[src/rtl/gf_pkg.sv]
// Shared types for the sequential GF(2) arithmetic unit.
// Op encoding, FSM state, counter width helper.
package gf_pkg;

  typedef enum logic [1:0] {
    GF_ADD    = 2'd0,
    GF_CLMUL  = 2'd1,
    GF_MODMUL = 2'd2,
    GF_RSVD   = 2'd3
  } gf_op_e;

  typedef enum logic [1:0] {
    IDLE = 2'd0,
    BUSY = 2'd1,
    DONE = 2'd2
  } gf_state_e;

  function automatic int gf_cnt_w(input int w, input int bpc);
    return $clog2(w / bpc + 1);
  endfunction

endpackage

[src/rtl/gf_horner_step.sv]
// One MSB-first Horner step: acc_out = (acc_in<<1) [mod poly] ^ (mbit ? a : 0).
// Ports: acc_in/acc_out (2W-1 bits), a, poly (W bits), mbit, reduce_en.
module gf_horner_step #(
  parameter int W = 32
) (
  input  logic [2*W-2:0] acc_in,
  input  logic [W-1:0]   a,
  input  logic [W-1:0]   poly,
  input  logic           mbit,
  input  logic           reduce_en,
  output logic [2*W-2:0] acc_out
);

  localparam int AW = 2 * W - 1;

  logic [AW-1:0] shifted;
  logic [AW-1:0] reduced;

  always_comb begin
    shifted = acc_in << 1;
    reduced = shifted;
    // modular mode keeps acc W bits wide; bit W-1 is the x^W overflow
    if (reduce_en) begin
      reduced = '0;
      reduced[W-1:0] = shifted[W-1:0] ^ (acc_in[W-1] ? poly : '0);
    end
    acc_out = reduced ^ (mbit ? {{(W - 1){1'b0}}, a} : '0);
  end

endmodule

[src/rtl/gf_seq_multiplier.sv]
// Multi-cycle GF(2) unit: XOR add, carry-less multiply, GF(2^W) modmul.
// Ports: in_valid/in_ready/op/a/b/poly in, out_valid/out_ready/result_lo/result_hi/out_err out.
module gf_seq_multiplier
  import gf_pkg::*;
#(
  parameter int DATA_WIDTH     = 32,
  parameter int BITS_PER_CYCLE = 4
) (
  input  logic                  clk,
  input  logic                  rst_n,
  input  logic                  in_valid,
  output logic                  in_ready,
  input  logic [1:0]            op,
  input  logic [DATA_WIDTH-1:0] a,
  input  logic [DATA_WIDTH-1:0] b,
  input  logic [DATA_WIDTH-1:0] poly,
  output logic                  out_valid,
  input  logic                  out_ready,
  output logic [DATA_WIDTH-1:0] result_lo,
  output logic [DATA_WIDTH-1:0] result_hi,
  output logic                  out_err
);

  localparam int W   = DATA_WIDTH;
  localparam int BPC = BITS_PER_CYCLE;
  localparam int N   = W / BPC;
  localparam int AW  = 2 * W - 1;
  localparam int CW  = gf_cnt_w(W, BPC);

  if ((W < 2) || (BPC < 1) || (W % BPC != 0)) begin : g_bad_cfg
    $fatal(1, "gf_seq_multiplier: BITS_PER_CYCLE must divide DATA_WIDTH >= 2");
  end

  gf_state_e     state, state_nx;
  gf_op_e        op_q;
  logic [W-1:0]  a_q, b_q, poly_q;
  logic [AW-1:0] acc;
  logic [CW-1:0] cnt;
  logic [W-1:0]  res_lo, res_hi;
  logic          err_q;
  logic          accept, last, op_mul;

  logic [AW-1:0] chain [0:BPC];

  assign accept = in_valid & in_ready;
  assign last   = (cnt == CW'(N - 1));
  assign op_mul = (op == GF_CLMUL) || (op == GF_MODMUL);

  assign chain[0] = acc;

  for (genvar i = 0; i < BPC; i++) begin : g_step
    gf_horner_step #(.W(W)) u_step (
      .acc_in    (chain[i]),
      .a         (a_q),
      .poly      (poly_q),
      .mbit      (b_q[W-1-i]),
      .reduce_en (op_q == GF_MODMUL),
      .acc_out   (chain[i+1])
    );
  end

  always_ff @(posedge clk or negedge rst_n) begin
    if (!rst_n) state <= IDLE;
    else        state <= state_nx;
  end

  always_comb begin
    state_nx = state;
    unique case (state)
      IDLE: if (accept) state_nx = op_mul ? BUSY : DONE;
      BUSY: if (last) state_nx = DONE;
      DONE: if (out_ready) state_nx = IDLE;
      default: state_nx = IDLE;
    endcase
  end

  always_comb begin
    in_ready  = (state == IDLE);
    out_valid = (state == DONE);
    result_lo = res_lo;
    result_hi = res_hi;
    out_err   = err_q;
  end

  always_ff @(posedge clk or negedge rst_n) begin
    if (!rst_n) begin
      op_q   <= GF_ADD;
      a_q    <= '0;
      b_q    <= '0;
      poly_q <= '0;
      acc    <= '0;
      cnt    <= '0;
      res_lo <= '0;
      res_hi <= '0;
      err_q  <= 1'b0;
    end else if (accept) begin
      op_q   <= gf_op_e'(op);
      a_q    <= a;
      b_q    <= b;
      poly_q <= poly;
      acc    <= '0;
      cnt    <= '0;
      err_q  <= (op == GF_RSVD);
      res_hi <= '0;
      res_lo <= (op == GF_ADD) ? (a ^ b) : '0;
    end else if (state == BUSY) begin
      acc <= chain[BPC];
      b_q <= b_q << BPC;
      cnt <= cnt + CW'(1);
      if (last) begin
        res_lo <= chain[BPC][W-1:0];
        res_hi <= (op_q == GF_CLMUL) ? {1'b0, chain[BPC][AW-1:W]} : '0;
      end
    end
  end

endmodule
[config.mk]
export PLATFORM = ihp-sg13g2
export DESIGN_NAME = gf_seq_multiplier
export DESIGN_NICKNAME = d
export VERILOG_FILES = /design/src/rtl/gf_pkg.sv /design/src/rtl/gf_horner_step.sv /design/src/rtl/gf_seq_multiplier.sv
export SDC_FILE = /design/constraint.sdc
export NUM_CORES = 1
export LEC_CHECK = 0
export BUFFER_PORTS_ARGS = -buffer_cell sg13g2_buf_2
export CAP_MARGIN = 20
export CORE_MARGIN = 24
export CORE_UTILIZATION = 60
export DETAILED_ROUTE_END_ITERATION = 8
export PLACE_DENSITY_LB_ADDON = 0.2
export SYNTH_ARGS = -nofsm -noshare
export SYNTH_HDL_FRONTEND = slang
export SYNTH_HIERARCHICAL = 1
export SYNTH_SLANG_ARGS = --single-unit
[constraint.sdc]
create_clock -name clk -period 3.3 [get_ports clk]
set_input_delay 0.66 -clock clk [delete_from_list [all_inputs] [get_ports clk]]
set_output_delay 0.66 -clock clk [all_outputs]
set_load 0.02 [all_outputs]
==> flow_summary.json, run 1 <==
{
  "hpwl_um": 40800,
  "final_nets": 1914,
  "slew_headroom_pct": 80.1,
  "dp.cells": 1772,
  "required_ns": 3.45,
  "slowest_stage": "buf_1",
  "clock_latency_ns": 0.29,
  "start_util_pct": 61.2,
  "worstMarginPinSlew_ns": 0.499,
  "outcome": "finished, final reports clean",
  "viasPerCell": 5.94,
  "crit_top_cell": "and2_1",
  "fin_ws_ns": 0.358,
  "metal4_usage_pct": 0.0199,
  "slowest_delay_ns": 0.31,
  "endpoint_kind": "flip-flop",
  "cts_buffer_depth": 3,
  "dieArea_um2": 65500,
  "crit_chain": "nor2b_1 -> and2_1 -> nand2_1 -> xnor2_1 -> and2_1 -> nand2_1 -> xnor2_1 -> and2_1 -> nand2_1 -> xnor2_1 -> and2_1 -> buf_1 -> nand2_2 -> xnor2_1 -> and2_1 -> a22oi_1 -> o21ai_1",
  "grt_pass1_vias": 11400,
  "register_area_um2": 11100,
  "cts_max_level": 3,
  "cp-start-kind": "flip-flop",
  "crit_arrival_ns": 3.09,
  "ctsResizeCount": 0,
  "drv_fanout": 0,
  "fin_crit_sh_pct": 89.1,
  "fill_cells": 2079,
  "antenna_cells": 0,
  "clock_sinks": 227,
  "worstPathBufferInverterCount": 1,
  "critPathKind": "flip-flop to flip-flop",
  "grt_use_metal3_pct": 17.3,
  "die_w_um": 256,
  "setup_viol": 0,
  "crit_family": "simple AND/OR/NAND/NOR gates",
  "synthCells": 1541,
  "total_leakage_power_nw": 1040,
  "syn_area_per_cell_um2": 16.8,
  "path_max_fanout": 8,
  "pin_count": 169,
  "num_vias": 10800,
  "drive_gt1_share_pct": 18.5,
  "grt_max_degree": 9,
  "dieHeight_um": 256,
  "cts_tree": "done",
  "initialDrtViolationCount": 519,
  "rsz0062_at_grt": "no",
  "final_max_slew_viol_count": 0,
  "synth_nets": 1643,
  "synth_area_um2": 26000,
  "grt_pass1_wl_um": 79600,
  "period_minus_slack_ns": 2.94,
  "final_cell_area_um2": 28600,
  "post-cts-setup-buffer-count": 0,
  "synth_warnings": 7,
  "groute.usage.overall_pct": 10.3,
  "routed_wl_um": 51700,
  "stdcell_count": 1814,
  "tns_ns": 0,
  "drc": 0,
  "routedWlPerCell_um": 28.5,
  "final_hold_viol_count": 0,
  "dpl_cell_area_um2": 26900,
  "gp_congestion": 0.553,
  "hold_slack_ns": 0.283,
  "numCtsBuffers": 38,
  "metal2_usage_pct": 24.7,
  "fin_skew_ns": 0.00709,
  "fmax_ghz": 0.340,
  "post-place-ws_ns": 0.386,
  "hold_path.class": "flip-flop to flip-flop",
  "cts_root_buf": "buf_8",
  "multiInputGateArea_um2": 12400,
  "coreArea_um2": 42400,
  "path_clk_slew_ns": 0.03,
  "portBuffers": 167,
  "num_tap_cells": 0,
  "dr.pass1.iters": 4,
  "syn_to_final_growth_pct": 10.0,
  "hold_buffers": 0,
  "num_rows": 54,
  "grt_antenna_before_repair": 0,
  "max_cap_violations": 0,
  "ir_worst_vdd_uv": 11500,
  "ant_nets": 0,
  "globalRouteOverflowTotal": 0,
  "power.density_nw_per_um2": 507,
  "top_usage_layer": "Metal2"
}
## power breakdown
part,total [W],internal [W],switching (W)
Combinational,0.00626,0.00301,0.00325
Sequential,0.00575,0.00508,0.000670
Clock,0.00248,0.00165,0.000834
Total,0.0145,0.00973,0.00476
## layer usage
layer	routed length, µm	vias to the layer above
Metal1	-	5642
Metal2	26200	4955
Metal5	0	-
Metal4	1280	0
Metal3	24300	187
## stage by stage
| stage | total power, W | utilization [%] |
|---|---|---|
| 2_1_floorplan | 0.0111 | - |
| 3_3_place_gp | 0.0118 | 63.3 |
| 6_report | 0.0145 | 67.3 |
| 3_5_place_dp | 0.0120 | 63.3 |
| 5_1_grt | 0.0153 | 67.3 |
| 4_1_cts | 0.0145 | 67.3 |
## registers in the layout (all words and copies together) (netlist names), 4 cells and up
name	count
result_hi	31
cnt	4
b_q	32
poly_q	32
a_q	32
acc	59
result_lo	32
## cell type report
cell class	instances	area share, %
inverters	95	1.81
tie cells	1	0.0254
repair buffers	343	9.78
clock buffers	42	5.98
multi-input cells	1106	43.5
flip-flops and latches	227	38.9
## final timing paths
kind | start | end | slack (ns) | depth (start not counted)
max in group asynchronous | rst_n | b_q[30] | 1.73 | 5
worst min register to register | acc[37] | acc[37] | 0.28 | 2
worst min-delay path | acc[37] | acc[37] | 0.28 | 2
worst max register to register | op_q[1] | result_lo[15] | 0.36 | 17
worst max-delay path | op_q[1] | result_lo[15] | 0.36 | 17
min in group asynchronous | rst_n | acc[55] | 0.68 | 1
## layout by cell type, fill, tap and decap left out, types with 2 or more instances in the layout
| cell | n |
|---|---|
| xnor2_1 | 249 |
| dfrbpq_1 | 227 |
| buf_1 | 175 |
| buf_2 | 168 |
| nand2_1 | 143 |
| nor2b_1 | 122 |
| nand2_2 | 120 |
| o21ai_1 | 97 |
| inv_1 | 95 |
| mux2_1 | 66 |
| nand3_1 | 63 |
| a22oi_1 | 61 |
| xor2_1 | 37 |
| and2_1 | 36 |
| a21o_1 | 34 |
| nand2b_1 | 33 |
| buf_16 | 33 |
| a21oi_1 | 31 |
| buf_8 | 9 |
| nor2_1 | 7 |
| nor4_2 | 2 |
## tightest hold or removal path, stage by stage (launching register included)
cell	delay [ns]
dfrbpq_1	0.17
nand3_1	0.04
o21ai_1	0.04
No activity file was read; power rests on OpenSTA's default activity.
==> inputs of run 2 (changes only) <==
--- a/config.mk
+++ b/config.mk
@@ -8,10 +8,9 @@
 export BUFFER_PORTS_ARGS = -buffer_cell sg13g2_buf_2
 export CAP_MARGIN = 20
 export CORE_MARGIN = 24
-export CORE_UTILIZATION = 60
+export CORE_UTILIZATION = 61
 export DETAILED_ROUTE_END_ITERATION = 8
 export PLACE_DENSITY_LB_ADDON = 0.2
 export SYNTH_ARGS = -nofsm -noshare
 export SYNTH_HDL_FRONTEND = slang
-export SYNTH_HIERARCHICAL = 1
 export SYNTH_SLANG_ARGS = --single-unit
==> run 2 against run 1 <==
Against the previous run: register-to-register slack improved by 0.38 ns; worst hold slack improved by 0.0031 ns; non-clock buffer count increased by 40; die area increased by 7.3%; largest cell class unchanged; highest routed layer is now Metal5.
==> flow_summary.json, run 2 <==
{
  "final_nets": 2201,
  "setup_viol": 0,
  "wl_metal2_um": 30300,
  "synthSimpleGateAreaFrac_pct": 21.7,
  "worstMarginPinSlew_ns": 0.466,
  "cts_max_level": 3,
  "register_area_um2": 11100,
  "wl_metal4_um": 2110,
  "drc": 0,
  "syn_to_final_growth_pct": 8.85,
  "synth.most_common_cell": "nand2_1",
  "reg2reg_depth": 12,
  "synth-xor-area-share_pct": 13.5,
  "grt_pass1_wl_um": 98500,
  "synth_comb_area_leader": "simple AND/OR/NAND/NOR gates",
  "largest_register_ffs": 59,
  "crit_path_end": "result_lo[2]",
  "r2r_slack_ns": 0.74,
  "final_util_pct": 68.1,
  "cts_tree": "done",
  "max_cap_violations": 0,
  "ys_seq_elements": 227,
  "muxShareOfSynthArea_pct": 5.20,
  "path_max_fanout": 8,
  "groute.usage.overall_pct": 12.0,
  "dr_wl_metal3_um": 32700,
  "regMostFlops": "acc",
  "r2r_end": "result_lo[2]",
  "viasPerCell": 6.55,
  "pin_count": 169,
  "synth_compound_area_share_pct": 11.1,
  "yosysTopAreaCellShare_pct": 38.7,
  "ant_nets": 0,
  "hpwl_um": 53200,
  "die_w_um": 265,
  "final_hold_viol_count": 0,
  "synthCells": 1902,
  "grt_antenna_before_repair": 0,
  "cp-start-kind": "flip-flop",
  "synth_commonest_cells": "nand2_1 (315), dfrbpq_1 (227), xnor2_1 (196), buf_1 (149), o21ai_1 (120)",
  "routedWlPerCell_um": 31.0,
  "yosysTopAreaCell": "dfrbpq_1",
  "post-cts-setup-buffer-count": 0,
  "synth.distinct_cells": 37,
  "antenna_cells": 0,
  "fill_cells": 2210,
  "num_vias": 13800,
  "synthTopCellsByArea": "dfrbpq_1 (39%), xnor2_1 (9.9%), nand2_1 (8.0%)",
  "dr.pass1.iters": 5,
  "final_max_slew_viol_count": 0,
  "num_tap_cells": 0,
  "crit_start": "b_q[31]",
  "slew_headroom_pct": 81.4,
  "cts_root_buf": "buf_8",
  "tns_ns": 0,
  "synth-seq-area-share_pct": 38.7,
  "drv_fanout": 0,
  "top_layer": "Metal5",
  "start_util_pct": 62.6,
  "fin_crit_sh_pct": 77.6,
  "gp_congestion": 0.527,
  "required_ns": 3.46,
  "fmax_ghz": 0.391,
  "numCtsBuffers": 38,
  "critPathKind": "flip-flop to flip-flop",
  "coreArea_um2": 45900,
  "endpoint_kind": "flip-flop",
  "grt_max_degree": 9,
  "synth_nets": 2004,
  "globalRouteOverflowTotal": 0,
  "syn_area_per_cell_um2": 15.1,
  "cts_buffer_depth": 3,
  "r2r-start": "b_q[31]",
  "fin_skew_ns": 0.00844,
  "clock_latency_ns": 0.29,
  "outcome": "finished, final reports clean",
  "drive_gt1_share_pct": 12.2,
  "rsz0062_at_grt": "no",
  "routed_wl_um": 65200,
  "period_minus_slack_ns": 2.56,
  "num_rows": 56,
  "synth_warnings": 1,
  "dieArea_um2": 70300,
  "path_clk_slew_ns": 0.02,
  "clock_sinks": 227,
  "hold_buffers": 0,
  "grt_pass1_vias": 13900,
  "dieHeight_um": 265,
  "synth_area_um2": 28800,
  "yosys_most_used_dff": "dfrbpq_1",
  "mostFrequentLayoutCells": "nand2_1 (315), dfrbpq_1 (227), buf_1 (212), xnor2_1 (196), buf_2 (171)",
  "initialDrtViolationCount": 830,
  "multiInputGateArea_um2": 14800,
  "ctsResizeCount": 0,
  "crit_arrival_ns": 2.72,
  "portBuffers": 167,
  "final_common_cell": "nand2_1",
  "hold_path.class": "flip-flop to flip-flop"
}
[run 2: critical path: stages (launching register included)]
cell      delay, ns
dfrbpq_1       0.26
nand2_1        0.12
xor2_1         0.20
buf_1          0.22
xnor2_1        0.19
xnor2_1        0.32
buf_2          0.22
buf_1          0.15
nor3_1         0.06
mux2_1         0.19
and4_1         0.12
nor4_1         0.27
a22oi_1        0.10
[run 2: metrics by stage]
stage / area, µm² / hold WS (ns) / setup WS (ns) / std cells
global route: 31300 / 0.296 / 0.633 / 2101
global placement: 29600 / 0.272 / 0.932 / 2059
detailed placement: 29600 / 0.280 / 0.857 / 2059
CTS: 31300 / 0.288 / 0.843 / 2101
floorplan: 28800 / 0.267 / 1.57 / 1902
finish: 31300 / 0.287 / 0.739 / 2101
[run 2: worst min-delay path by stage]
stage	from	endpoint	slack (ns)	cells past startpoint
final	b_q[11]	b_q[11]	0.29	2
after global routing	b_q[11]	b_q[11]	0.30	2
after CTS	result_lo[0]	result_lo[0]	0.29	2
after detailed placement	result_lo[0]	result_lo[0]	0.28	2
after global placement	result_hi[0]	result_hi[0]	0.27	2
after floorplan	b_q[10]	b_q[10]	0.27	2
[run 2: cell families (layout without fill, tap and decap cells)]
group	Yosys count	count (layout)
xor gates and xnor gates	267	267
DFF	227	227
and+or+nand+nor	675	675
other	1	1
muxes	82	82
AOI/OAI and AO/OA	320	320
buffers and inverters	330	529
[run 2: layout make-up]
cell class,count,area share (%)
multi-input cells,1344,47.3
repair buffers,383,9.87
inverters,104,1.81
tie cells,1,0.0232
flip-flops and latches,227,35.5
clock buffers,42,5.46
[run 2: layer usage]
metal,up-vias,GRT usage (%)
Metal4,4,0.204
Metal5,-,0
Metal2,6464,27.1
Metal3,379,21.4
Metal1,6918,-
Power of run 2 is not shown: default switching activity piles up to over one toggle a cycle in this logic, so the estimate is an artifact.
==> inputs of run 3 (changes only) <==
--- a/config.mk
+++ b/config.mk
@@ -5,6 +5,7 @@
 export SDC_FILE = /design/constraint.sdc
 export NUM_CORES = 1
 export LEC_CHECK = 0
+export ABC_AREA = 1
 export BUFFER_PORTS_ARGS = -buffer_cell sg13g2_buf_2
 export CAP_MARGIN = 20
 export CORE_MARGIN = 24
==> constraint.sdc (replaced) <==
create_clock -name clk -period 2.52 [get_ports clk]
set_input_delay 0.504 -clock clk [delete_from_list [all_inputs] [get_ports clk]]
set_output_delay 0.504 -clock clk [all_outputs]
set_load 0.02 [all_outputs]
==> run 3 against run 2 <==
Against the previous run: register-to-register slack lost 0.36 ns; via count is 16% higher; highest routed layer unchanged; die area up 4.0%; critical path depth up 6; sequential share of layout area down 1.7 points; global-route usage increased by 0.086 points; utilization is 0.73 points lower; maximum frequency rose by 19%; synthesized cell count rose by 24%; flip-flop and latch count did not move.
==> flow_summary.json, run 3 <==
{
  "outcome": "finished, final reports clean",
  "dr.pass1.iters": 5,
  "multiInputGateArea_um2": 15900,
  "worstMarginPinSlew_ns": 0.364,
  "pin_count": 169,
  "dieArea_um2": 73100,
  "hold_buffers": 0,
  "antenna_cells": 0,
  "drc": 0,
  "cts_root_buf": "buf_8",
  "fmax_ghz": 0.466,
  "ctsResizeCount": 0,
  "globalRouteOverflowTotal": 0,
  "grt_pass1_vias": 15400,
  "routedWlPerCell_um": 26.6,
  "tns_ns": 0,
  "grt_max_degree": 9,
  "viasPerCell": 6.17,
  "num_rows": 58,
  "regMostFlops": "acc",
  "crit_arrival_ns": 2.33,
  "fill_cells": 2508,
  "num_tap_cells": 0,
  "clock_latency_ns": 0.31,
  "synth_area_um2": 30200,
  "synth-seq-area-share_pct": 36.9,
  "wl_metal2_um": 34200,
  "setup_viol": 0,
  "coreArea_um2": 48700,
  "wl_metal4_um": 4210,
  "syn_to_final_growth_pct": 8.87,
  "stdcell_count": 2585,
  "initialDrtViolationCount": 1057,
  "register_area_um2": 11100,
  "final_common_cell": "nand2_1",
  "final_nets": 2685,
  "start_util_pct": 61.9,
  "max_cap_violations": 0,
  "largest_register_ffs": 59,
  "synth_commonest_cells": "nand2_1 (702), nand3_1 (255), dfrbpq_1 (227), inv_1 (185), nor2_1 (169)",
  "num_vias": 16000,
  "grt_pass1_wl_um": 106000,
  "slew_headroom_pct": 85.5,
  "clock_sinks": 227,
  "cts_tree": "done",
  "top_layer": "Metal5",
  "numCtsBuffers": 38,
  "dp.cells": 2543,
  "endpoint_kind": "flip-flop",
  "period_minus_slack_ns": 2.14,
  "synth.most_common_cell": "nand2_1",
  "cts_buffer_depth": 3,
  "power.density_nw_per_um2": 677,
  "groute.usage.overall_pct": 12.1,
  "path_clk_slew_ns": 0.03,
  "drive_gt1_share_pct": 13.3,
  "rsz0062_at_grt": "no",
  "hold_path.class": "flip-flop to flip-flop",
  "ant_nets": 0,
  "final_hold_viol_count": 0,
  "path_max_fanout": 8,
  "cts_max_level": 3,
  "dr_wl_metal3_um": 30200,
  "grt_antenna_before_repair": 0,
  "drv_fanout": 0,
  "synth_nets": 2459,
  "synth.distinct_cells": 31,
  "ir_worst_vdd_uv": 45300,
  "cp-start-kind": "flip-flop",
  "critPathKind": "flip-flop to flip-flop",
  "synthCells": 2357,
  "yosysTopAreaCell": "dfrbpq_1",
  "fin_crit_sh_pct": 85.1,
  "synth_warnings": 1,
  "fin_skew_ns": 0.0188,
  "required_ns": 2.70,
  "yosysTopAreaCellShare_pct": 36.9,
  "ys_seq_elements": 227,
  "gp_congestion": 0.512,
  "synthTopCellsByArea": "dfrbpq_1 (37%), nand2_1 (17%), nand3_1 (7.7%)",
  "total_leakage_power_nw": 1170,
  "routed_wl_um": 68700,
  "yosys_most_used_dff": "dfrbpq_1",
  "die_w_um": 270,
  "dieHeight_um": 270,
  "syn_area_per_cell_um2": 12.8,
  "mostFrequentLayoutCells": "nand2_1 (702), nand3_1 (255), dfrbpq_1 (227), buf_1 (191), inv_1 (185)",
  "hpwl_um": 54800,
  "portBuffers": 167,
  "final_max_slew_viol_count": 0,
  "post-cts-setup-buffer-count": 0
}
-- run 3: changes by cell type after synthesis, moves of 63 or more --
| cell | previous run | this run |
|---|---|---|
| nand2_1 | 315 | 702 |
| nand3_1 | 82 | 255 |
| nor2_1 | 45 | 169 |
| inv_1 | 103 | 185 |
| nand2b_1 | 4 | 86 |
| xor2_1 | 71 | 2 |
| nand2_2 | 7 | 71 |
| buf_1 | 149 | 86 |
| xnor2_1 | 196 | 133 |
-- run 3: cell type report --
class	instances	share of cell area, %
tie	1	0.0221
multi-input combinational	1755	48.4
timing repair buffer	371	9.34
sequential	227	33.9
inverter	189	3.18
clock buffer	42	5.20
-- run 3: layer usage --
metal   up-vias  track usage, %
Metal5        -               0
Metal4        8           0.401
Metal3      642            19.3
Metal2     7254            30.0
Metal1     8057               -
-- run 3: cells by family after synthesis --
| logic type | share of synthesized area [%] |
|---|---|
| flip-flops | 36.9 |
| other | 0.0241 |
| multiplexers | 2.10 |
| AO/OA/AOI/OAI | 6.54 |
| buffers and inverters | 10.4 |
| AND/OR/NAND/NOR | 37.6 |
| XOR/XNOR | 6.49 |
-- run 3: through the flow --
stage | hold WS [ns] | worst slack (ns) | area (µm²) | total power (W) | util, %
final | 0.289 | 0.376 | 32800 | 0.0223 | 67.4
after global routing | 0.306 | 0.192 | 32800 | 0.0237 | 67.4
after CTS | 0.291 | 0.408 | 32800 | 0.0221 | 67.4
after detailed placement | 0.283 | 0.439 | 31100 | 0.0188 | 63.9
after global placement | 0.280 | 0.494 | 31100 | 0.0184 | 63.9
after floorplan | 0.267 | 0.996 | 30200 | 0.0168 | -
-- run 3: worst paths after layout --
| check | start | to | slack [ns] | cells after the start |
|---|---|---|---|---|
| setup / recovery | b_q[31] | result_lo[12] | 0.38 | 18 |
| hold / removal | acc[49] | acc[49] | 0.29 | 2 |
| setup reg to reg | b_q[31] | result_lo[12] | 0.38 | 18 |
| hold reg to reg | acc[49] | acc[49] | 0.29 | 2 |
| max in group asynchronous | rst_n | poly_q[6] | 1.33 | 5 |
| min in group asynchronous | rst_n | a_q[12] | 0.56 | 2 |
-- run 3: power by group --
group	total (W)	internal [W]	switching [W]
Clock	0.00329	0.00216	0.00113
Sequential	0.00775	0.00695	0.000800
Combinational	0.0112	0.00406	0.00715
-- run 3: critical path, cell delays in order (launching register included) --
cell and delay [ns]:
dfrbpq_1 0.26, buf_2 0.16, buf_1 0.16, buf_1 0.15, buf_1 0.20, nand2_1 0.08
nand2b_1 0.06, nand2_1 0.09, xnor2_1 0.12, nand2_1 0.05, nand2_1 0.12, nand2b_1 0.11
nand2_1 0.04, nand2_1 0.05, nand2_1 0.05, inv_1 0.04, nand2_1 0.05, nand3_1 0.15
a21oi_2 0.08
